**src/rtl/wave_pkg.sv**
```systemverilog
// Shared analyzer/generator types for the oscillator sample-stream blocks.
package wave_pkg;

    typedef enum logic [1:0] {
        AN_IDLE,
        AN_PRIMED,
        AN_RISING,
        AN_FALLING
    } analyzer_state_t;

    localparam int WAVE_N_DEFAULT = 8;
    localparam int WAVE_P_DEFAULT = 16;

endpackage

```
**src/rtl/wave_analyzer_period_meter.sv**
```systemverilog
// Trough-to-trough period meter: saturating sample counter, period capture and lock detect.
module period_meter #(
    parameter int P = 16
) (
    input  logic         clk,
    input  logic         rst,
    input  logic         ena,
    input  logic         trough_hit,
    output logic [P-1:0] period_out,
    output logic         period_valid,
    output logic         locked
);

    localparam logic [P-1:0] CNT_MAX = '1;
    localparam logic [P-1:0] CNT_ONE = {{(P-1){1'b0}}, 1'b1};

    logic [P-1:0] r_cnt;
    logic [P-1:0] r_prev_period;
    logic         r_have_trough;
    logic [P-1:0] w_cnt_next;

    assign w_cnt_next = (r_cnt == CNT_MAX) ? r_cnt : r_cnt + CNT_ONE;

    always_ff @(posedge clk) begin
        if (rst) begin
            r_cnt         <= '0;
            r_prev_period <= '0;
            r_have_trough <= 1'b0;
            period_out    <= '0;
            period_valid  <= 1'b0;
            locked        <= 1'b0;
        end else begin
            period_valid <= 1'b0;
            if (ena) begin
                if (trough_hit) begin
                    // r_cnt is never 0 here, so the zero reset of r_prev_period cannot fake a lock.
                    if (r_have_trough) begin
                        period_out    <= r_cnt;
                        period_valid  <= 1'b1;
                        locked        <= (r_cnt == r_prev_period) &&
                                         (r_cnt != CNT_MAX) && (r_prev_period != CNT_MAX);
                        r_prev_period <= r_cnt;
                    end
                    r_cnt         <= CNT_ONE;
                    r_have_trough <= 1'b1;
                end else begin
                    r_cnt <= w_cnt_next;
                    if (w_cnt_next == CNT_MAX) begin
                        locked <= 1'b0;
                    end
                end
            end
        end
    end

endmodule

```
**src/rtl/wave_analyzer.sv**
```systemverilog
// Up/down wave monitor: slope FSM, peak/trough capture and trough period measurement.
// Optional step check enabled by defining WAVE_ANALYZER_STEP_CHECK_EN.
module wave_analyzer
    import wave_pkg::*;
#(
    parameter int N = WAVE_N_DEFAULT,
    parameter int P = WAVE_P_DEFAULT
`ifdef WAVE_ANALYZER_STEP_CHECK_EN
    ,
    parameter int MAX_STEP = 1
`endif
) (
    input  logic         clk,
    input  logic         rst,
    input  logic         ena,
    input  logic [N-1:0] in,
    output logic         dir,
    output logic [N-1:0] peak_out,
    output logic [N-1:0] trough_out,
    output logic         peak_stb,
    output logic         trough_stb,
    output logic [P-1:0] period_out,
    output logic         period_valid,
    output logic         locked
`ifdef WAVE_ANALYZER_STEP_CHECK_EN
    ,
    output logic         step_err
`endif
);

    analyzer_state_t r_state;
    logic [N-1:0]    r_prev;
    logic            w_trough_hit;

    assign w_trough_hit = ena && (r_state == AN_FALLING) && (in > r_prev);

`ifdef WAVE_ANALYZER_STEP_CHECK_EN
    localparam logic [N:0] STEP_LIMIT = (N+1)'(MAX_STEP);

    logic [N:0] w_step_diff;
    logic [N:0] w_step_mag;

    assign w_step_diff = {1'b0, in} - {1'b0, r_prev};
    assign w_step_mag  = w_step_diff[N] ? (~w_step_diff + 1'b1) : w_step_diff;

    always_ff @(posedge clk) begin
        if (rst) begin
            step_err <= 1'b0;
        end else begin
            step_err <= ena && (r_state != AN_IDLE) && (w_step_mag > STEP_LIMIT);
        end
    end
`endif

    always_ff @(posedge clk) begin
        if (rst) begin
            r_state    <= AN_IDLE;
            r_prev     <= '0;
            dir        <= 1'b0;
            peak_out   <= '0;
            trough_out <= '0;
            peak_stb   <= 1'b0;
            trough_stb <= 1'b0;
        end else begin
            // NOTE: strobes default low every cycle so they can only last one clock.
            peak_stb   <= 1'b0;
            trough_stb <= 1'b0;
            if (ena) begin
                r_prev <= in;
                case (r_state)
                    AN_IDLE: r_state <= AN_PRIMED;
                    AN_PRIMED: begin
                        if (in > r_prev) begin
                            r_state <= AN_RISING;
                            dir     <= 1'b0;
                        end else if (in < r_prev) begin
                            r_state <= AN_FALLING;
                            dir     <= 1'b1;
                        end
                    end
                    AN_RISING: begin
                        if (in < r_prev) begin
                            peak_out <= r_prev;
                            peak_stb <= 1'b1;
                            r_state  <= AN_FALLING;
                            dir      <= 1'b1;
                        end
                    end
                    AN_FALLING: begin
                        if (in > r_prev) begin
                            trough_out <= r_prev;
                            trough_stb <= 1'b1;
                            r_state    <= AN_RISING;
                            dir        <= 1'b0;
                        end
                    end
                    default: r_state <= AN_IDLE;
                endcase
            end
        end
    end

    period_meter #(
        .P (P)
    ) u_period_meter (
        .clk          (clk),
        .rst          (rst),
        .ena          (ena),
        .trough_hit   (w_trough_hit),
        .period_out   (period_out),
        .period_valid (period_valid),
        .locked       (locked)
    );

endmodule
```
**config.mk**
```make
export PLATFORM = ihp-sg13g2
export DESIGN_NAME = wave_analyzer
export DESIGN_NICKNAME = d
export VERILOG_FILES = /design/src/rtl/wave_pkg.sv /design/src/rtl/wave_analyzer_period_meter.sv /design/src/rtl/wave_analyzer.sv
export SDC_FILE = /design/constraint.sdc
export NUM_CORES = 1
export LEC_CHECK = 0
export ABC_CLOCK_PERIOD_IN_PS = 3600
export BUFFER_PORTS_ARGS = -buffer_cell sg13g2_buf_2
export CAP_MARGIN = 10
export CORE_AREA = 18 18 149 165
export CTS_CLUSTER_SIZE = 8
export DETAILED_ROUTE_END_ITERATION = 6
export DIE_AREA = 0 0 167 183
export PLACE_DENSITY = 0.52
export SYNTH_ARGS = -nofsm -noshare
export SYNTH_HDL_FRONTEND = slang
export SYNTH_SLANG_ARGS = --single-unit
export TNS_END_PERCENT = 1
```
**constraint.sdc**
```tcl
create_clock -name clk -period 3.6 [get_ports clk]
set_input_delay 0.54 -clock clk [delete_from_list [all_inputs] [get_ports clk]]
set_output_delay 0.54 -clock clk [all_outputs]
set_load 0.005 [all_outputs]
```
* Word level (Yosys, flattened, before mapping)
Cells that the tools add are included.
** Word-level totals
- Register bits :: 64
- Output and inout port bits :: 37
- Logic and storage cells :: 62
- Input bits :: 11
** Cells by class
- Bitwise operators :: 4
- $add $sub $neg :: 1
- Equal/unequal tests :: 10
- Muxes and demuxes :: 16
- Order comparisons :: 2
- Reduce and logical (&&, ||, !) cells :: 17
** Operator list (number)
- == test 16 bit (second input constant) :: 2
- two-way mux 16 bit :: 2
- inequality test 16 bit (second input constant) :: 2
- adder 16 x 1 -> 16 bit (second input constant) :: 1
- == test 16 bit :: 1
- AND reduction 3 bit :: 5
- two-way mux 1 bit :: 9
- OR reduction 3 bit :: 3
- > comparator 8 bit :: 1
- less-than comparator 8 bit :: 1
- case mux 2 bit (4 select lines) :: 1
- two-way mux 2 bit :: 3
- == test 2 bit (second input constant) :: 2
- logical AND 1 bit :: 4
- NOT 1 bit :: 4
- AND reduction 2 bit :: 2
- case mux 1 bit (3 select lines) :: 1
- nonzero test 3 bit :: 1
- == test 2 x 1 -> 1 bit (second input constant) :: 1
- zero test 2 bit :: 1
- inequality test 2 x 1 -> 1 bit (second input constant) :: 1
- inequality test 2 bit (second input constant) :: 1
- nonzero test 2 bit :: 1

* Depth between registers and ports, before layout
Gate-level depths: netlist (run 1).
- Depth after elaboration :: 5
- Mapped depth :: 9
- Depth with buffers taken out :: 6

* Hierarchy
A second synthesis (run 1) with hierarchy kept.
** Unflattened totals
- Cell total of the unflattened synthesis :: 367
- Area total of the unflattened synthesis :: 6114.5 µm²
** Modules (own cells, without submodules)
- period_meter :: sequential area each 1714.6 µm², cells each 214, instances 1, area an instance 3425.5 µm²
- wave_analyzer :: sequential area each 1420.7 µm², cells each 153, instances 1, area an instance 2688.9 µm²

* Least setup slack after synthesis (run 1)
No wires, ideal clock.
- Kind :: input port to flip-flop
- From :: input in[0]
- To :: register r_state[0]
- Stages :: 8
- Arrival time :: 1405 ps
- Data required time :: 3466 ps
- Path buffers :: 2
- Library setup time :: 134 ps
- Setup slack :: 2060 ps
- Path through :: nand2b_2 -> a221oi_1 -> a22oi_1 -> a21o_1 -> buf_1 -> buf_4 -> and3_1 -> nor4_2
** On the way
- Cells in the longest elaborated chain, start to end :: 4
- Elaborated cells on any way between the ends :: 7
- Those cells by class :: order compare (2); eq/ne (1); mux (3); reduce/logical (1)
** Ends and longest elaborated chain
- start, declared :: line wave_analyzer.sv:16 : input logic [N-1:0] in,
- less-than comparator 8 bit :: line wave_analyzer.sv:76, wave_analyzer.sv:82
- two-way mux 2 bit
- two-way mux 2 bit :: line wave_analyzer.sv:73 : if (in > r_prev) begin
- case mux 2 bit (4 select lines) :: line wave_analyzer.sv:70 : case (r_state)
- end signal, assigned :: line wave_analyzer.sv:71 : AN_IDLE: r_state <= AN_PRIMED;
- end signal, assigned :: line wave_analyzer.sv:74 : r_state <= AN_RISING;
- end signal, assigned :: line wave_analyzer.sv:77 : r_state <= AN_FALLING;
- end, declared :: line wave_analyzer.sv:31 : analyzer_state_t r_state;
Parallel ways exist; a longest one is shown, timed or not.
A chain may end at the register's enable or synchronous reset.

* Worst setup path in the final report (run 1)
- From :: input in[0]
- To :: register u_period_meter.period_out[9]
** On the way
- Cells in the longest elaborated chain, start to end :: 3
** Ends and longest elaborated chain
- > comparator 8 bit :: line wave_analyzer.sv:35 : assign w_trough_hit = ena && (r_state == AN_FALLING) && (in > r_prev);
- logical AND 1 bit :: line wave_analyzer.sv:35
- AND reduction 3 bit (no source line)
- end signal, assigned :: line wave_analyzer_period_meter.sv:38 : period_out <= r_cnt;
- end, declared :: line wave_analyzer_period_meter.sv:9 : output logic [P-1:0] period_out,
Every way passes these cells.

==> results of run 1 <==
final timing paths:
path	slack (ns)	endpoint	startpoint	depth (start not counted)
worst max-delay path	1.76	u_period_meter.period_out[9]	in[0]	10
worst min-delay path	0.30	peak_out[6]	peak_out[6]	2
worst max register to register	1.84	u_period_meter.period_out[9]	r_prev[2]	9
worst min register to register	0.30	peak_out[6]	peak_out[6]	2
logic make-up after synthesis:
kind of cell | share of synthesized area
xor gates and xnor gates | 0.0559
DFF | 0.483
other | 0.00112
and+or+nand+nor | 0.199
AOI/OAI and AO/OA | 0.197
buffers and inverters | 0.0642
cells in the mapped netlist (all sizes together), types with 4 or more instances:
cell type   n  share of area
a221oi     10          0.022
buf        37          0.052
a21oi      62          0.088
xor2        9          0.020
nand3      47          0.066
nand2b     15          0.022
nand4      13          0.022
dfrbpq     64           0.48
xnor2      16          0.036
inv        15          0.013
nor4        4          0.010
or2         9          0.013
nand2      20          0.022
a21o        4         0.0078
o21ai      54          0.075
nor2        7         0.0084
and3        7          0.014
nor2b       4         0.0056
cell type report:
type / instances / area [um2]
clock buffers: 17 / 749
fillers: 1175 / 10700
inverters: 15 / 81.6
multi-input cells: 293 / 2940
flip-flops and latches: 64 / 3140
tie cells: 64 / 464
repair buffers: 87 / 717
critical path, cell delays in order:
cell and delay [ns]:
buf_2 0.07, nand2b_2 0.12, a221oi_1 0.15, a22oi_1 0.15, a21oi_2 0.20, buf_1 0.19, buf_1 0.20, buf_1 0.20
o21ai_1 0.10, a21oi_1 0.08
power breakdown:
part           switching [mW]  internal, mW
clock network           0.249         0.663
registers             0.00836         0.975
logic                  0.0450        0.0241
layer usage:
metal / track usage / wire, um / share of wire / vias up
Metal4: 0 / 562 / 0.043 / 0
Metal2: 0.163 / 7090 / 0.54 / 1461
Metal5: 0 / 0 / 0 / -
Metal3: 0.0886 / 5410 / 0.41 / 86
Metal1: - / - / - / 1704
sequential cells by signal, summed over array words and instances, names as in the netlist:
| register | count |
|---|---|
| trough_stb | 1 |
| u_period_meter.period_valid | 1 |
| u_period_meter.r_cnt | 16 |
| trough_out | 8 |
| peak_stb | 1 |
| u_period_meter.locked | 1 |
| dir | 1 |
| r_prev | 8 |
| peak_out | 8 |
| u_period_meter.period_out | 16 |
| r_state | 2 |
| u_period_meter.r_have_trough | 1 |
through the flow:
stage          instances  power (mW)  cell area, um2  utilization  worst slack (ns)
4_1_cts              540        1.98            8080        0.431              1.78
3_5_place_dp         523        1.06            7340        0.391              1.47
6_report             540        1.97            8080        0.431              1.76
5_1_grt              540        2.03            8080        0.431              1.62
3_3_place_gp         523        1.06            7340        0.391              1.50
2_1_floorplan        473        1.04            6950            -              2.06
==> key figures, run 1 <==
Logic synthesis
  – Cell variety after synth: 34
  – Synth Instances: between 400 and 500
  – Prevailing post-synth register cell: dfrbpq_1
  – Synth Area per Inst: 15.8 um2
  – Seq/Total Area, Yosys: 0.483
  – Syn Std Cell Area: 0.00650 mm2
  – Flops & latches, synth: 64
  – Synth Warn #: 1

Detailed routing
  – Detailed-route DRC error count: 0
  – DRT iter0 DRCs: 197
  – Pre-Repair DR Iteration Count: 4
  – Post-route ant nets: 0
  – DR vias/cell: 6.02
  – Total wire length: 13.1 mm
  – Vias: 3,251
  – WL per Instance: 24.2 um

Finish
  – # nets final: 553
  – Commonest cells after routing, fill and taps aside: 64 x dfrbpq_1, 64 x tiehi, 60 x a21oi_1
  – Area Overhead vs Synth: 24.4%
  – Antenna Cells: 0
  – Fraction of layout cells with a size suffix above 1: 0.133

Setup path
  – Crit path DAT: 2.00 ns
  – Crit end category: flip-flop
  – Worst EP required: approximately 3.8 ns
  – Critical path peak fanout: 8
  – Startpoint Class: input pin
  – Crit Path Class: input pin to flip-flop

Global route
  – Largest net degree at the start of global routing: 17
  – First-pass GRT wire length: 20.9 mm
  – Grt total ovfl: 0
  – Initial antenna violation count: 0
  – GRT Resource Usage Total: 0.0605
  – Number of global-route vias before repair: roughly 3,200

STA
  – Relative slew slack: 0.852
  – Max-fanout violation count: 1
  – Fin crit share: 0.512
  – Endpoints failing setup: 0
  – Count of pins over their slew limit: 0
  – Minimum clock period: 1.84 ns
  – Final Hold Fails: 0
  – Fmax: 0.543 GHz
  – RSZ-0062 raised after global routing: false
  – Fin Setup TNS: 0 ns
  – Slew at the pin closest to its max-slew limit: 0.372 ns
  – Final hold slack: 0.301 ns
  – Clock skew: between 0.005 and 0.006 ns

Floorplan
  – Std-Cell Rows: 38
  – Initial Utilization: 0.346
  – Die H: 183 um
  – IO Pins: 48
  – Core Box Area: roughly 0.019 mm2
  – Die ar.: 0.0306 mm2
  – Die X: 167 um
  – N_taps: 0

CTS
  – Clock Pin Slew Worst Setup and Hold Paths: around 0.030 ns
  – Worst skew pair latency: 0.29 ns
  – Clk root buf: buf_8
  – Clock tree sinks: between 60 and 70
  – Hold buffers post-CTS: 0
  – Cts bufs inserted: 17
  – PostCTS Resize Cnt: 0
  – Deepest clock path buffer count: 2
  – CTS tree: built
  – Number of H-tree levels: 4
  – Post-CTS setup repair buffer count: 0

Power
  – Power Density: between 200 and 250 mW/mm2
  – Peak ir drop on the vdd network: around 0.0024 V
  – LEAKAGE: 702 nW

Run status
  – Failing checks: fanout limit
  – Outcome: complete, but fails checks

Placement
  – I/O Buffers: 47
  – DP HPWL: 10.3 mm
  – GPL Wtd Cong: a little under 0.5

Flow run
  – Max_cap viols: 0

Min path
  – Hold Path Class: flip-flop to flip-flop
No activity file was read; power rests on OpenSTA's default activity.
==> run 2, diff against run 1 <==
--- a/config.mk
+++ b/config.mk
@@ -5,7 +5,7 @@
 export SDC_FILE = /design/constraint.sdc
 export NUM_CORES = 1
 export LEC_CHECK = 0
-export ABC_CLOCK_PERIOD_IN_PS = 3600
+export ABC_CLOCK_PERIOD_IN_PS = 1900
 export BUFFER_PORTS_ARGS = -buffer_cell sg13g2_buf_2
 export CAP_MARGIN = 10
 export CORE_AREA = 18 18 149 165
==> constraint.sdc (replaced) <==
create_clock -name clk -period 1.9 [get_ports clk]
set_input_delay 0.285 -clock clk [delete_from_list [all_inputs] [get_ports clk]]
set_output_delay 0.285 -clock clk [all_outputs]
set_load 0.005 [all_outputs]
==> run 2 against run 1 <==
Compared with the run above: the run still ends with fanout limit unresolved; first-iteration DRC count fell by 18%; worst hold slack worse by 0.12 ns; register-to-register slack got worse by 1.5 ns; combinational power rose by 91%; cell count grew 0.74%; setup slack worse by 1.4 ns; total power is 90% higher; global-route usage hardly changed; sequential share of layout area fell by 0.25 points; via count decreased by 1.7%; die area did not move; largest cell class unchanged; largest power group unchanged.
==> key figures, run 2 (synthesized netlist as in run 1, its figures left out) <==
Run status
  – Outcome: complete, but fails checks
  – Failing checks: fanout limit

CTS
  – Cts bufs inserted: 17
  – Number of H-tree levels: 4
  – Hold buffers post-CTS: 0
  – Clock Pin Slew Worst Setup and Hold Paths: ~0.03 ns
  – Worst skew pair latency: slightly below 0.3 ns
  – Clock tree sinks: 64
  – Clk root buf: buf_8
  – CTS tree: built
  – Deepest clock path buffer count: 2
  – PostCTS Resize Cnt: 0
  – Post-CTS setup repair buffer count: 0

Placement
  – GPL Wtd Cong: 0.492
  – DP HPWL: between 10 and 15 mm
  – Placed cells: 527
  – I/O Buffers: between 40 and 50
  – Placed Area: 0.00739 mm2
  – Pre-CTS WS: 0.277 ns

Global route
  – First-pass GRT wire length: approximately 21 mm
  – Initial antenna violation count: 0
  – Number of global-route vias before repair: between 3,000 and 4,000
  – GRT Resource Usage Total: 0.0608
  – Largest net degree at the start of global routing: 17
  – Grt total ovfl: 0

Power
  – Overall power: 3.73 mW
  – Peak ir drop on the vdd network: roughly 0.0055 V
  – Power Density: 458 mW/mm2
  – LEAKAGE: 700 nW

STA
  – Fin crit share: 0.811
  – Relative slew slack: 0.857
  – Count of pins over their slew limit: 0
  – RSZ-0062 raised after global routing: false
  – Final WS setup: 0.359 ns
  – Endpoints failing setup: 0
  – Final Hold Fails: 0
  – Minimum clock period: roughly 1.5 ns
  – Final hold slack: between 0.15 and 0.2 ns
  – Fmax: 0.649 GHz
  – Fin Setup TNS: 0 ns
  – Clock skew: 0.00249 ns
  – Max-fanout violation count: 1
  – Slew at the pin closest to its max-slew limit: between 0.3 and 0.4 ns

Floorplan
  – IO Pins: 48
  – N_taps: 0
  – Die X: approximately 170 um
  – Core Box Area: 0.0188 mm2
  – Std-Cell Rows: 38
  – Initial Utilization: 0.346
  – Die H: 183 um
  – Die ar.: between 0.03 and 0.04 mm2

Detailed routing
  – WL per Instance: 24.1 um
  – DR vias/cell: 5.88
  – Total wire length: about 13 mm
  – DRT iter0 DRCs: between 150 and 200
  – Vias: 3,196
  – Pre-Repair DR Iteration Count: 4
  – Post-route ant nets: 0
  – Detailed-route DRC error count: 0

Min path
  – Hold Path Class: input pin to flip-flop
  – Hold EP: r_prev[6]
  – Hold Crit Depth: 3
  – Hold_sp: in[6]

Finish
  – Antenna Cells: 0
  – Finished Layout Cells: 544
  – Register area: roughly 0.0031 mm2
  – # nets final: 557
  – Footprint of the multi-input gates: between 0.002 and 0.003 mm2
  – Filler instances: 1,172
  – Fin util: 0.434
  – Final design area excluding fillers: 0.00814 mm2
  – Area Overhead vs Synth: 25.2%
  – Commonest cells after routing, fill and taps aside: 64 x dfrbpq_1, 64 x tiehi, 60 x a21oi_1
  – Regs by FF count: u_period_meter.period_out x16, u_period_meter.r_cnt x16
  – Fraction of layout cells with a size suffix above 1: 0.136

Setup path
  – R2R cell count: 8
  – CP dominant cell by count: buf_1
  – CP peak stage delay: 0.25 ns
  – Crit end category: flip-flop
  – Startpoint Class: flip-flop
  – RR Startpoint: r_prev[7]
  – Slowest CP cell: and4_1
  – Critical path peak fanout: 8
  – Instance count on the critical path: 8
  – Crit path DAT: 1.70 ns
  – Cell family with most CP delay: simple AND/OR/NAND/NOR gates
  – Worst EP required: 2.06 ns
  – Reg-to-reg endpoint: u_period_meter.period_out[10]
  – Buf+Inv Stages, Crit Path: 2
  – Crit Path Class: flip-flop to flip-flop
  – Worst R2R Setup Slack: between 0.3 and 0.4 ns
  – Worst-path cell chain: nor2b_1 > o21ai_1 > a21o_1 > buf_1 > and4_1 > buf_1 > nand3_1 > a21oi_1

Flow run
  – Max_cap viols: 0
run 2: worst min-delay path, stage by stage:
cell,delay (ns)
buf_2,0.07
nand2_1,0.04
a21oi_1,0.05
run 2: per-layer routing:
metal	GRT usage	vias to the layer above	routed length, um
Metal1	-	1717	-
Metal2	0.159	1438	7380
Metal4	0	0	154
Metal3	0.0923	41	5590
Metal5	0	-	0
run 2: power breakdown:
| group | internal, mW | switching (mW) | total (mW) |
|---|---|---|---|
| Combinational | 0.0465 | 0.0853 | 0.132 |
| Clock | 1.26 | 0.478 | 1.74 |
| Sequential | 1.85 | 0.0156 | 1.86 |
run 2: worst max-delay path by stage:
stage                         start                             to  slack [ns]
after floorplan               in[0]                     r_state[0]        0.62
after global placement        in[7]  u_period_meter.period_out[13]        0.30
after detailed placement      in[7]  u_period_meter.period_out[12]        0.28
after CTS                 r_prev[6]  u_period_meter.period_out[10]        0.36
after global routing      r_prev[6]  u_period_meter.period_out[10]        0.19
final                     r_prev[7]  u_period_meter.period_out[10]        0.36
run 2: cell type report:
cell class / instances / share of cell area
multi-input cells: 293 / 0.361
inverters: 15 / 0.0100
repair buffers: 91 / 0.0945
flip-flops and latches: 64 / 0.385
tie cells: 64 / 0.0571
clock buffers: 17 / 0.0921
==> run 3, diff against run 2 <==
--- a/config.mk
+++ b/config.mk
@@ -5,13 +5,14 @@
 export SDC_FILE = /design/constraint.sdc
 export NUM_CORES = 1
 export LEC_CHECK = 0
-export ABC_CLOCK_PERIOD_IN_PS = 1900
+export ABC_AREA = 1
+export ABC_CLOCK_PERIOD_IN_PS = 1600
 export BUFFER_PORTS_ARGS = -buffer_cell sg13g2_buf_2
 export CAP_MARGIN = 10
-export CORE_AREA = 18 18 149 165
+export CORE_AREA = 18 18 145 160
 export CTS_CLUSTER_SIZE = 8
 export DETAILED_ROUTE_END_ITERATION = 6
-export DIE_AREA = 0 0 167 183
+export DIE_AREA = 0 0 163 178
 export PLACE_DENSITY = 0.52
 export SYNTH_ARGS = -nofsm -noshare
 export SYNTH_HDL_FRONTEND = slang
==> constraint.sdc (replaced) <==
create_clock -name clk -period 1.6 [get_ports clk]
set_input_delay 0.24 -clock clk [delete_from_list [all_inputs] [get_ports clk]]
set_output_delay 0.24 -clock clk [all_outputs]
set_load 0.005 [all_outputs]
==> run 3 against run 2 <==
Compared with the run above: the flow finishes with violations (fanout limit, setup timing); worst hold slack worse by 0.036 ns; highest routed layer unchanged; fmax is 9.5% lower; largest cell class unchanged; die area is 5.1% lower; via count is 4.2% lower; setup slack worse by 0.46 ns; largest power group unchanged; synthesized cell count is 2.4% lower; sequential share of layout area is 0.74 points lower.
==> key figures, run 3 <==
Run status
  – Outcome: complete, but fails checks
  – Failing checks: fanout limit, setup timing

Finish
  – Fraction of layout cells with a size suffix above 1: 0.206
  – Regs by FF count: u_period_meter.period_out x16, u_period_meter.r_cnt x16
  – # nets final: 596
  – Register area: 0.00314 mm2
  – Filler instances: 1,058
  – Fin util: 0.468
  – Area Overhead vs Synth: 37.2%
  – Final design area excluding fillers: between 0.008 and 0.009 mm2
  – Antenna Cells: 0
  – Footprint of the multi-input gates: 0.00255 mm2
  – Commonest cells after routing, fill and taps aside: 64 x tiehi, 63 x dfrbpq_1, 57 x buf_2
  – Leading cell type in the layout, fill and taps excluded: tiehi

STA
  – Final hold slack: around 0.15 ns
  – Final WS setup: -0.102 ns
  – Slew at the pin closest to its max-slew limit: about 0.3 ns
  – Clock skew: between 0.003 and 0.004 ns
  – Fmax: 0.587 GHz
  – Final Hold Fails: 0
  – RSZ-0062 raised after global routing: true
  – Minimum clock period: 1.70 ns
  – Fin Setup TNS: -0.105 ns
  – Max-fanout violation count: 1
  – Count of pins over their slew limit: 0
  – Endpoints failing setup: 2
  – Fin crit share: 1.06
  – Relative slew slack: 0.880

Setup path
  – R2R cell count: 16
  – Reg-to-reg endpoint: u_period_meter.locked
  – Buf+Inv Stages, Crit Path: 1
  – Worst R2R Setup Slack: -0.10 ns
  – Startpoint Class: flip-flop
  – Crit path DAT: 1.87 ns
  – CP peak stage delay: 0.19 ns
  – Cell family with most CP delay: simple AND/OR/NAND/NOR gates
  – RR Startpoint: u_period_meter.r_cnt[0]
  – Critical path peak fanout: 4
  – Crit Path Class: flip-flop to flip-flop
  – Worst EP required: 1.77 ns
  – Crit end category: flip-flop
  – Slowest CP cell: dfrbpq_1
  – CP dominant cell by count: nand2_2
  – Worst-path cell chain: nand2_2 > nor3_2 > nand3_1 > nor3_2 > nand3_1 > nor3_2 > nand3_1 > buf_2 > nand2_2 > nand3_1 > nor2_2 > nand2_2 > nand2_2 > nand2_2 > nand2b_2 > nor2b_2

Floorplan
  – N_taps: 0
  – Die ar.: 0.0290 mm2
  – Std-Cell Rows: 37
  – Core Box Area: 0.0177 mm2
  – Die H: between 150 and 200 um
  – Initial Utilization: 0.341
  – Die X: 163 um
  – IO Pins: 48

Placement
  – Placed Area: 0.00737 mm2
  – GPL Wtd Cong: roughly 0.46
  – DP HPWL: 9.61 mm
  – I/O Buffers: 47

Logic synthesis
  – Synth Area per Inst: 15.1 um2
  – Cell variety after synth: 27
  – Synth Instances: 400
  – XOR/XNOR Fraction of Synth Area: 0.0504
  – Commonest cells post-synth: 64 x dfrbpq_1, 53 x nand2_1, 52 x o21ai_1
  – Post-synthesis simple-gate area fraction: 0.184
  – Seq/Total Area, Yosys: 0.518
  – Area leader, netlist: dfrbpq_1
  – Leading cell type by number of instances after synthesis: dfrbpq_1
  – Flops & latches, synth: 64
  – Compound-Gate Fraction of Synth Area: 0.175
  – Synth top area share: 0.518
  – Prevailing post-synth register cell: dfrbpq_1
  – Main combinational cell family by area after synthesis: simple AND/OR/NAND/NOR gates
  – Synth area leaders: dfrbpq_1 52%, o21ai_1 7.8%, a21oi_1 7.3%
  – Mux cell area share after synthesis: 0
  – Synth Warn #: 1
  – Syn Std Cell Area: 0.00605 mm2

Power
  – Cell-internal power: 3.77 mW
  – LEAKAGE: 640 nW
  – Power share of the combinational group: 0.044
  – Power Density: about 540 mW/mm2
  – Seq pwr share: 0.497
  – Peak ir drop on the vdd network: 0.00548 V
  – NetSw: 0.700 mW
  – Clock power share: 0.459
  – Switch share: 0.157

CTS
  – Cts bufs inserted: 17
  – Number of H-tree levels: 4
  – Clock tree sinks: 64
  – Clk root buf: buf_8
  – Clock Pin Slew Worst Setup and Hold Paths: 0.03 ns
  – Deepest clock path buffer count: 2
  – Worst skew pair latency: 0.29 ns
  – CTS tree: built

Detailed routing
  – Pre-Repair DR Iteration Count: 4
  – WL per Instance: around 21 um
  – Post-route ant nets: 0
  – Vias: 3,061
  – DRT iter0 DRCs: 187
  – Detailed-route DRC error count: 0
  – DR vias/cell: 5.25
  – Total wire length: 12.3 mm

Min path
  – Hold EP: r_prev[3]
  – Hold Path Class: input pin to flip-flop
  – Hold_sp: in[3]
  – Hold Crit Depth: 3

Global route
  – Largest net degree at the start of global routing: 17
  – First-pass GRT wire length: 19.3 mm
  – Grt total ovfl: 0
  – Initial antenna violation count: 0
  – Number of global-route vias before repair: between 3,000 and 4,000
  – GRT Resource Usage Total: 0.0602

Flow run
  – Max_cap viols: 0
run 3: cell count changes in the layout (fill, tap and decap cells not counted), moves of 12 or more:
cell and delta:
a21oi_1 -14, nor2_1 +16, nand2_1 +30, buf_1 +12, nand3_1 -36, inv_1 +32
run 3: layer usage:
layer / up-vias / track usage / wire [um]
Metal1: 1680 / - / -
Metal2: 1347 / 0.157 / 6950
Metal3: 34 / 0.0910 / 5180
Metal4: 0 / 0 / 140
Metal5: - / 0 / 0
run 3: cell families (layout without fill, tap and decap cells):
family | count (synthesis) | after routing
buffers and inverters | 70 | 190
XOR/XNOR | 21 | 21
AO/OA/AOI/OAI | 114 | 114
other | 1 | 64
flip-flops | 64 | 64
AND/OR/NAND/NOR | 130 | 130
run 3: cell type report:
class / instances / share of cell area
clock buffers: 17 / 0.0903
repair buffers: 120 / 0.133
inverters: 53 / 0.0361
multi-input cells: 265 / 0.307
tie cells: 64 / 0.0559
flip-flops and latches: 64 / 0.378
run 3: repair_timing:
item / in CTS / in global routing
hold buffers: 0 / 0
setup buffers: 5 / 5
resized for setup: 10 / 18
endpoints found under the setup margin: 15 / 48
pin swaps: 4 / 11
run 3: worst max path at each step:
stage | from | endpoint | slack [ns] | cells past startpoint
global placement | in[6] | u_period_meter.r_cnt[12] | -0.13 | 12
floorplan | u_period_meter.r_cnt[0] | u_period_meter.locked | -0.02 | 15
CTS | u_period_meter.r_cnt[1] | u_period_meter.locked | -0.11 | 18
finish | u_period_meter.r_cnt[0] | u_period_meter.locked | -0.10 | 16
detailed placement | u_period_meter.r_cnt[1] | u_period_meter.locked | -0.14 | 16
global route | u_period_meter.r_cnt[0] | u_period_meter.locked | -0.22 | 16
run 3: tightest hold or removal path, stage by stage:
cell and delay [ns]:
buf_2 0.06, inv_1 0.04, a21oi_1 0.06
run 3: through the flow:
stage | setup slack, ns | power, mW | std cells
floorplan | -0.0223 | 2.35 | 463
global placement | -0.128 | 2.42 | 557
detailed placement | -0.135 | 2.43 | 557
CTS | -0.112 | 4.50 | 579
global route | -0.219 | 4.62 | 583
finish | -0.102 | 4.47 | 583
run 3: power by group through the flow:
stage | clock (mW) | sequential (mW) | combinational, mW
3_3_place_gp | 0 | 2.24 | 0.186
4_1_cts | 2.09 | 2.22 | 0.190
2_1_floorplan | 0 | 2.24 | 0.111
6_report | 2.05 | 2.22 | 0.197
3_5_place_dp | 0 | 2.24 | 0.187
5_1_grt | 2.17 | 2.22 | 0.224
